`src/rtl/pmem_arbiter.sv`:
```
// Two-client line-miss arbiter for the 128-bit physical memory port.
// The instruction and data caches share one pmem read/write/resp handshake. Ties alternate between them.
module pmem_arbiter #(
    parameter int ADDR_W = 16,
    parameter int LINE_W = 128
) (
    input  logic              clk,
    input  logic              rst,
    input  logic              i_read,
    input  logic [ADDR_W-1:0] i_address,
    output logic              i_resp,
    output logic [LINE_W-1:0] i_rdata,
    input  logic              d_read,
    input  logic              d_write,
    input  logic [ADDR_W-1:0] d_address,
    input  logic [LINE_W-1:0] d_wdata,
    output logic              d_resp,
    output logic [LINE_W-1:0] d_rdata,
    output logic              pmem_read,
    output logic              pmem_write,
    output logic [ADDR_W-1:0] pmem_address,
    output logic [LINE_W-1:0] pmem_wdata,
    input  logic              pmem_resp,
    input  logic [LINE_W-1:0] pmem_rdata
);

    typedef enum logic [1:0] {
        IDLE,
        SERVE_I,
        SERVE_D
    } state_t;

    state_t            r_state;
    logic              r_last_grant;  // 0 = I, 1 = D
    logic [ADDR_W-1:0] r_lat_addr;
    logic [LINE_W-1:0] r_lat_wdata;
    logic              r_lat_write;
    logic              r_pmem_read;
    logic              r_pmem_write;

    logic w_req_i;
    logic w_req_d;
    logic w_grant_i;
    logic w_grant_d;

    assign w_req_i = i_read;
    assign w_req_d = d_read | d_write;

    // On a tie the client that was not served last wins, so reset hands D the first tie.
    assign w_grant_d = w_req_d & (~w_req_i | ~r_last_grant);
    assign w_grant_i = w_req_i & ~w_grant_d;

    // NOTE: all state is updated with non-blocking assignments so every register
    // samples the pre-edge values, independent of statement order.
    always_ff @(posedge clk) begin
        if (rst) begin
            r_state      <= IDLE;
            r_last_grant <= 1'b0;
            r_lat_addr   <= '0;
            r_lat_wdata  <= '0;
            r_lat_write  <= 1'b0;
            r_pmem_read  <= 1'b0;
            r_pmem_write <= 1'b0;
        end else begin
            case (r_state)
                IDLE: begin
                    if (w_grant_d) begin
                        r_state      <= SERVE_D;
                        r_last_grant <= 1'b1;
                        r_lat_addr   <= d_address;
                        r_lat_wdata  <= d_wdata;
                        r_lat_write  <= d_write;
                        r_pmem_read  <= ~d_write;
                        r_pmem_write <= d_write;
                    end else if (w_grant_i) begin
                        r_state      <= SERVE_I;
                        r_last_grant <= 1'b0;
                        r_lat_addr   <= i_address;
                        r_lat_write  <= 1'b0;
                        r_pmem_read  <= 1'b1;
                        r_pmem_write <= 1'b0;
                    end
                end
                SERVE_I, SERVE_D: begin
                    if (pmem_resp) begin
                        r_state      <= IDLE;
                        r_pmem_read  <= 1'b0;
                        r_pmem_write <= 1'b0;
                    end
                end
                default: r_state <= IDLE;
            endcase
        end
    end

    assign pmem_read    = r_pmem_read;
    assign pmem_write   = r_pmem_write;
    assign pmem_address = r_lat_addr;
    assign pmem_wdata   = r_lat_wdata;

    // Completion is routed to the granted client only. A pmem_resp seen in IDLE reaches no one.
    assign i_resp  = (r_state == SERVE_I) & pmem_resp;
    assign d_resp  = (r_state == SERVE_D) & pmem_resp;
    assign i_rdata = i_resp ? pmem_rdata : '0;
    assign d_rdata = d_resp ? pmem_rdata : '0;

endmodule

```
`config.mk`:
```
export PLATFORM = ihp-sg13g2
export DESIGN_NAME = pmem_arbiter
export DESIGN_NICKNAME = d
export VERILOG_FILES = /design/src/rtl/pmem_arbiter.sv
export SDC_FILE = /design/constraint.sdc
export NUM_CORES = 1
export LEC_CHECK = 0
export BUFFER_PORTS_ARGS = -buffer_cell sg13g2_buf_4
export CORE_AREA = 24 24 220 223
export CTS_BUF_LIST = sg13g2_buf_8 sg13g2_buf_16
export DETAILED_ROUTE_END_ITERATION = 10
export DIE_AREA = 0 0 244 247
export PLACE_DENSITY_LB_ADDON = 0.3
export SLEW_MARGIN = 20
export SYNTH_ARGS = -nofsm -noshare
export SYNTH_HDL_FRONTEND = slang
export SYNTH_SLANG_ARGS = --single-unit
```
`constraint.sdc`:
```
create_clock -name clk -period 0.9 [get_ports clk]
set_input_delay 0.045 -clock clk [delete_from_list [all_inputs] [get_ports clk]]
set_output_delay 0.045 -clock clk [all_outputs]
set_load 0.03 [all_outputs]
```
==> impl_metrics.py, run 1 <==
metrics = {
    "logic_synthesis": {
        "netlist_instances": 967,
        "netlist_area_sq_um": 14400,
        "synth_seq_cells": 149,
        "yosysWarnings": 1,
        "synth_cell_type_count": 23,
        "syn_area_per_cell_sq_um": 14.9,
        "ys_seq_area_frac": 0.507,
    },
    "global_route": {
        "grt_use_total": 0.205,
        "grt.overflow.total": 0,
        "grt_max_degree": 17,
        "first_global_vias": 12618,
        "grt_pass1_wl_mm": 129,
        "antenna_found_initial": 0,
    },
    "cells_and_area": {
        "final_common_cell": "buf_4",
        "fill_cells": 671,
        "diodes": 0,
        "final_cell_mix": "buf_4, buf_8, nand2_1",
        "drive_gt1_frac": 0.464,
        "final_nets": 2431,
        "syn_to_final_growth_pct": 147,
        "finalNonFillerCells": 2146,
    },
    "route": {
        "drtIter0Drc": 1940,
        "wl_per_cell_um": 53.2,
        "dr_total_vias": 14515,
        "postRouteAntennaNets": 0,
        "wl_mm": 114,
        "viasPerCell": 6.76,
        "drc": 0,
        "first_pass_iters": 7,
    },
    "floorplan": {
        "die_area_sq_um": 60300,
        "die_h_um": 247,
        "start_util": 0.381,
        "io_pins": 698,
        "fp.coreArea_sq_um": 37800,
        "die-width_um": 244,
        "core.rowCount": 51,
        "taps": 0,
    },
    "placed_design": {
        "dp_cells": 1901,
        "dp.final_hpwl_mm": 63.6,
        "gp_congestion": 0.740,
        "portBuffers": 697,
    },
    "sta": {
        "fanout_violations": 1,
        "max_slew_margin": 0.905,
        "period_share": 1.58,
        "rsz0062_at_grt": "true",
        "worst_slack_ns": -0.519,
        "fin_crit_ns": 1.42,
        "drv_slew": 0,
        "timing.hold.ws_ns": 0.0516,
        "fmax_mhz": 705,
        "tightestPinTransition_ns": 0.239,
        "final-hold-violation-count": 0,
        "skew_ns": 0.0142,
        "setup_viol": 406,
    },
    "clocking": {
        "clk_latency_ns": 0.38,
        "cts.sinks": 149,
        "path_clk_slew_ns": 0.03,
        "cts_tree": "built",
        "htreeDepth": 5,
        "cts_made_buffers": 49,
        "clock_path_buffers": 3,
        "cts_root_buf": "buf_8",
    },
    "worst_setup_path": {
        "arrival_ns": 1.37,
        "worstSetupPathType": "reg2out",
        "r2r_setup_slack_ns": -0.50,
        "r2r_cells": 8,
        "r2r-end": "pmem_wdata[106]",
        "end_kind": "output port",
        "cp_slowest_cell": "dfrbpq_2",
        "r2r-start": "r_state[0]",
        "start_kind": "register",
        "critical_path_required_ns": 0.85,
        "cpMostUsedCell": "buf_16",
        "worst_path_largest_cell_delay_ns": 0.20,
        "crit_chain": "nor2b_2, nand2_2, inv_4, buf_16, buf_16, buf_16, buf_16, and2_2, buf_8",
        "path_max_fanout": 8,
    },
    "hold_path": {
        "hold_end": "r_state[0]",
        "hold_path_depth": 5,
        "hold_path_class": "in2reg",
        "worstHoldStart": "i_read",
    },
    "pwr": {
        "power_switching_mw": 6.94,
        "p_comb_frac": 0.283,
        "ir_drop_mv": 16.4,
        "clkPwrFrac": 0.321,
        "power_leakage_nw": 791,
        "seq_power_share": 0.396,
        "power_mw": 25.6,
        "power.internal_mw": 18.7,
        "swShare": 0.271,
        "pwr_density_cell_nw_per_um2": 722,
    },
    "flow_run": {
        "cap_viol_max_count": 0,
    },
    "outcome": {
        "status": "complete, but fails checks",
        "violations": "max-fanout violations, negative setup slack",
    },
}
-- state kept, by name, indices dropped and copies added (netlist names) --
register,cells
pmem_wdata,128
pmem_address,16
r_state,2
pmem_read,1
pmem_write,1
r_last_grant,1
-- worst max-delay path, delay by kind of cell, from the launching register on --
kind          cells  cell delay [ns]
buf+inv           6             0.48
simple gates      3             0.31
flops             1             0.20
-- cells in the mapped netlist --
cell type	n	area (sq um)
buf_1	21	152
inv_1	3	16.3
nand2b_1	1	9.07
and2_1	258	2340
mux2_1	2	36.3
nor2b_1	2	18.1
a221oi_1	1	14.5
tiehi	1	7.26
nor4_2	1	21.8
nor2_2	1	10.9
a21oi_1	161	1460
buf_8	2	47.2
nand3_1	2	18.1
nand3b_1	1	12.7
nor3_1	3	27.2
nand4_1	1	10.9
nor2_1	3	21.8
o21ai_1	18	163
or2_1	2	18.1
buf_2	29	263
buf_4	29	421
nand2_1	276	2000
dfrbpq_1	149	7300
-- what timing repair did --
item | CTS | global route
pin swaps | 134 | 123
setup endpoints to repair | 404 | 406
setup buffers | 18 | 14
resized for setup | 212 | 289
hold buffers | 163 | 0
endpoints found under the hold margin | 148 | 0
-- kinds of logic after synthesis --
logic type | share of synthesized area
and+or+nand+nor | 0.314
other | 0.000504
AOI/OAI and AO/OA | 0.114
DFF | 0.507
buffers and inverters | 0.0625
muxes | 0.00252
-- through the flow --
step	utilization	TNS [ns]	worst slack [ns]	area, sq um
6_report	0.941	-160.50	-0.519	35500
3_3_place_gp	0.711	-26.15	-0.127	26900
3_5_place_dp	0.712	-35.35	-0.250	26900
5_1_grt	0.941	-180.40	-0.571	35500
4_1_cts	0.880	-121.47	-0.414	33200
2_1_floorplan	-	-0.976	-0.00607	15500
-- layout make-up --
class                           count  area, sq um  share of cell area
Timing Repair Buffer             1052        19000               0.536
Tie cell                          149         1080              0.0304
Clock buffer                       49         1500              0.0423
Multi-Input combinational cell    733         6510               0.183
Clock inverter                     11         59.9             0.00169
Inverter                            3         23.6            0.000664
Sequential cell                   149         7300               0.206
-- worst max-delay path by stage --
stage | to | depth (start not counted) | slack, ns | start
final | d_rdata[98] | 9 | -0.52 | r_state[0]
after global routing | d_rdata[98] | 9 | -0.57 | r_state[0]
after CTS | i_rdata[122] | 8 | -0.41 | r_state[1]
after detailed placement | d_rdata[9] | 9 | -0.25 | r_state[1]
after global placement | i_rdata[84] | 8 | -0.13 | r_state[0]
after floorplan | pmem_wdata[100] | 6 | -0.006 | r_state[1]
-- routing by layer --
layer | wire [um] | vias to the layer above | track usage
Metal1 | - | 5411 | -
Metal4 | 18100 | 90 | 0.0332
Metal2 | 50600 | 7304 | 0.509
Metal5 | 1240 | - | 0.00754
Metal3 | 44300 | 1710 | 0.292
-- power by group through the flow --
| stage | registers [mW] | clock network (mW) | logic (mW) |
|---|---|---|---|
| final | 10.2 | 8.24 | 7.25 |
| after global placement | 10.1 | 0 | 5.04 |
| after CTS | 10.0 | 7.70 | 5.95 |
| after detailed placement | 10.1 | 0 | 5.11 |
| after global routing | 10.2 | 8.43 | 7.43 |
| after floorplan | 10.6 | 0 | 1.67 |
Power figures use the tool's default switching activity.
==> run 2, diff against run 1 <==
Settings changed: PLACE_DENSITY from default to 0.79, PLACE_DENSITY_LB_ADDON 0.3 to default.
==> run 2 against run 1 <==
The flow still finishes with violations (max-fanout violations, negative setup slack). Sequential share of layout area fell by 0.41 points. Cell count increased by 0.65%. Sequential cell count stayed put. Clock skew rose by 0.0019 ns. Die area unchanged. Non-clock buffer count increased by 14. Setup slack worse by 0.067 ns. Total power is 1.9% higher. Global-route usage increased by 0.45 points. Critical path type unchanged.
==> impl_metrics.py, run 2 (same netlist as run 1, synthesis figures left out) <==
metrics = {
    "outcome": {
        "status": "complete, but fails checks",
        "violations": "max-fanout violations, negative setup slack",
    },
    "global_route": {
        "grt_pass1_wl_mm": 133,
        "first_global_vias": 12854,
        "grt.overflow.total": 0,
        "antenna_found_initial": 0,
        "grt_max_degree": 17,
        "grt_use_total": 0.209,
    },
    "flow_run": {
        "cap_viol_max_count": 0,
    },
    "sta": {
        "fin_crit_ns": 1.49,
        "fmax_mhz": 673,
        "max_slew_margin": 0.911,
        "fanout_violations": 1,
        "final-hold-violation-count": 0,
        "drv_slew": 0,
        "period_share": 1.65,
        "worst_slack_ns": -0.586,
        "skew_ns": 0.0162,
        "rsz0062_at_grt": "true",
        "setup_viol": 407,
        "tightestPinTransition_ns": 0.223,
    },
    "clocking": {
        "htreeDepth": 5,
        "clk_latency_ns": 0.38,
        "cts_tree": "built",
        "cts_made_buffers": 49,
        "cts_root_buf": "buf_8",
        "path_clk_slew_ns": 0.03,
        "cts.sinks": 149,
        "clock_path_buffers": 3,
    },
    "placed_design": {
        "dp_cells": 1912,
        "gp_congestion": 0.730,
        "portBuffers": 697,
        "preCtsSetupSlack_ns": -0.240,
        "dp.final_hpwl_mm": 62.9,
    },
    "worst_setup_path": {
        "path_max_fanout": 8,
        "worst_path_largest_cell_delay_ns": 0.20,
        "cpMostUsedCell": "buf_16",
        "worstSetupPathType": "reg2out",
        "start_kind": "register",
        "cp_slowest_cell": "dfrbpq_2",
        "arrival_ns": 1.44,
        "critical_path_required_ns": 0.85,
        "crit_chain": "buf_8, nand2_2, or2_1, inv_2, buf_16, buf_16, buf_16, and2_1, buf_8",
        "end_kind": "output port",
    },
    "route": {
        "wl_metal4_mm": 18.0,
        "wl_mm": 115,
        "wl_per_cell_um": 53.4,
        "metal3WireLength_mm": 44.0,
        "postRouteAntennaNets": 0,
        "first_pass_iters": 5,
        "metal2_length_mm": 52.6,
        "dr_total_vias": 14549,
        "drc": 0,
        "viasPerCell": 6.74,
        "drtIter0Drc": 1976,
    },
    "cells_and_area": {
        "final_nets": 2445,
        "final_util": 0.960,
        "final_cell_mix": "buf_4, buf_8, nand2_1",
        "diodes": 0,
        "syn_to_final_growth_pct": 152,
        "finalNonFillerCells": 2160,
        "largest_register_ffs": 128,
        "drive_gt1_frac": 0.504,
        "fill_cells": 537,
        "final_common_cell": "buf_4",
        "seqCellArea_sq_um": 7300,
        "multiInputGateArea_sq_um": 6780,
    },
    "floorplan": {
        "die_area_sq_um": 60300,
        "taps": 0,
        "start_util": 0.381,
        "die-width_um": 244,
        "core.rowCount": 51,
        "io_pins": 698,
        "fp.coreArea_sq_um": 37800,
        "die_h_um": 247,
    },
    "pwr": {
        "pwr_density_cell_nw_per_um2": 721,
        "power_leakage_nw": 781,
        "ir_drop_mv": 15.6,
    },
    "hold_path": {
        "hold_path_class": "in2reg",
    },
}
## run 2: power by group
part           internal [mW]  switching [mW]
sequential              9.78           0.376
clock                   5.32            2.87
combinational           3.94            3.85
## run 2: final timing paths
path | slack, ns | cells after the start | to | startpoint
setup / recovery | -0.59 | 9 | i_rdata[91] | r_state[0]
hold / removal | 0.21 | 5 | r_state[1] | d_write
setup reg to reg | -0.55 | 9 | pmem_wdata[18] | r_state[0]
hold reg to reg | 0.31 | 2 | pmem_wdata[29] | pmem_wdata[29]
## run 2: stage by stage
stage          area, sq um  power [mW]  setup TNS, ns  hold WS, ns
2_1_floorplan        15500        12.3         -0.976        0.131
3_3_place_gp         27200        15.2         -18.46        0.211
3_5_place_dp         27300        15.3         -32.50        0.214
4_1_cts              35100        24.4        -117.77        0.110
5_1_grt              36200        26.5        -222.48        0.173
6_report             36200        26.1        -188.58        0.214
## run 2: what timing repair did
item | in CTS | in global routing
hold buffers | 164 | 0
cloned | 0 | 0
setup buffers | 29 | 6
endpoints found under the setup margin | 406 | 407
pin swaps | 226 | 58
hold endpoints to repair | 148 | 0
resized for setup | 362 | 226
## run 2: metal layers
metal | global-route usage | part of all wire
Metal2 | 0.530 | 0.46
Metal3 | 0.290 | 0.38
Metal4 | 0.0417 | 0.16
Metal5 | 0.00157 | 0.0074
## run 2: worst max-delay path, delay by kind of cell (launching register included)
kind / cells / cell delay (ns)
buffers and inverters: 6 / 0.52
and+or+nand+nor: 3 / 0.32
DFF: 1 / 0.20
## run 2: final cells by class
class	count	share of cell area
Multi-Input combinational cell	733	0.187
Clock inverter	11	0.00165
Sequential cell	149	0.202
Tie cell	149	0.0298
Clock buffer	49	0.0415
Timing Repair Buffer	1066	0.538
Inverter	3	0.000651
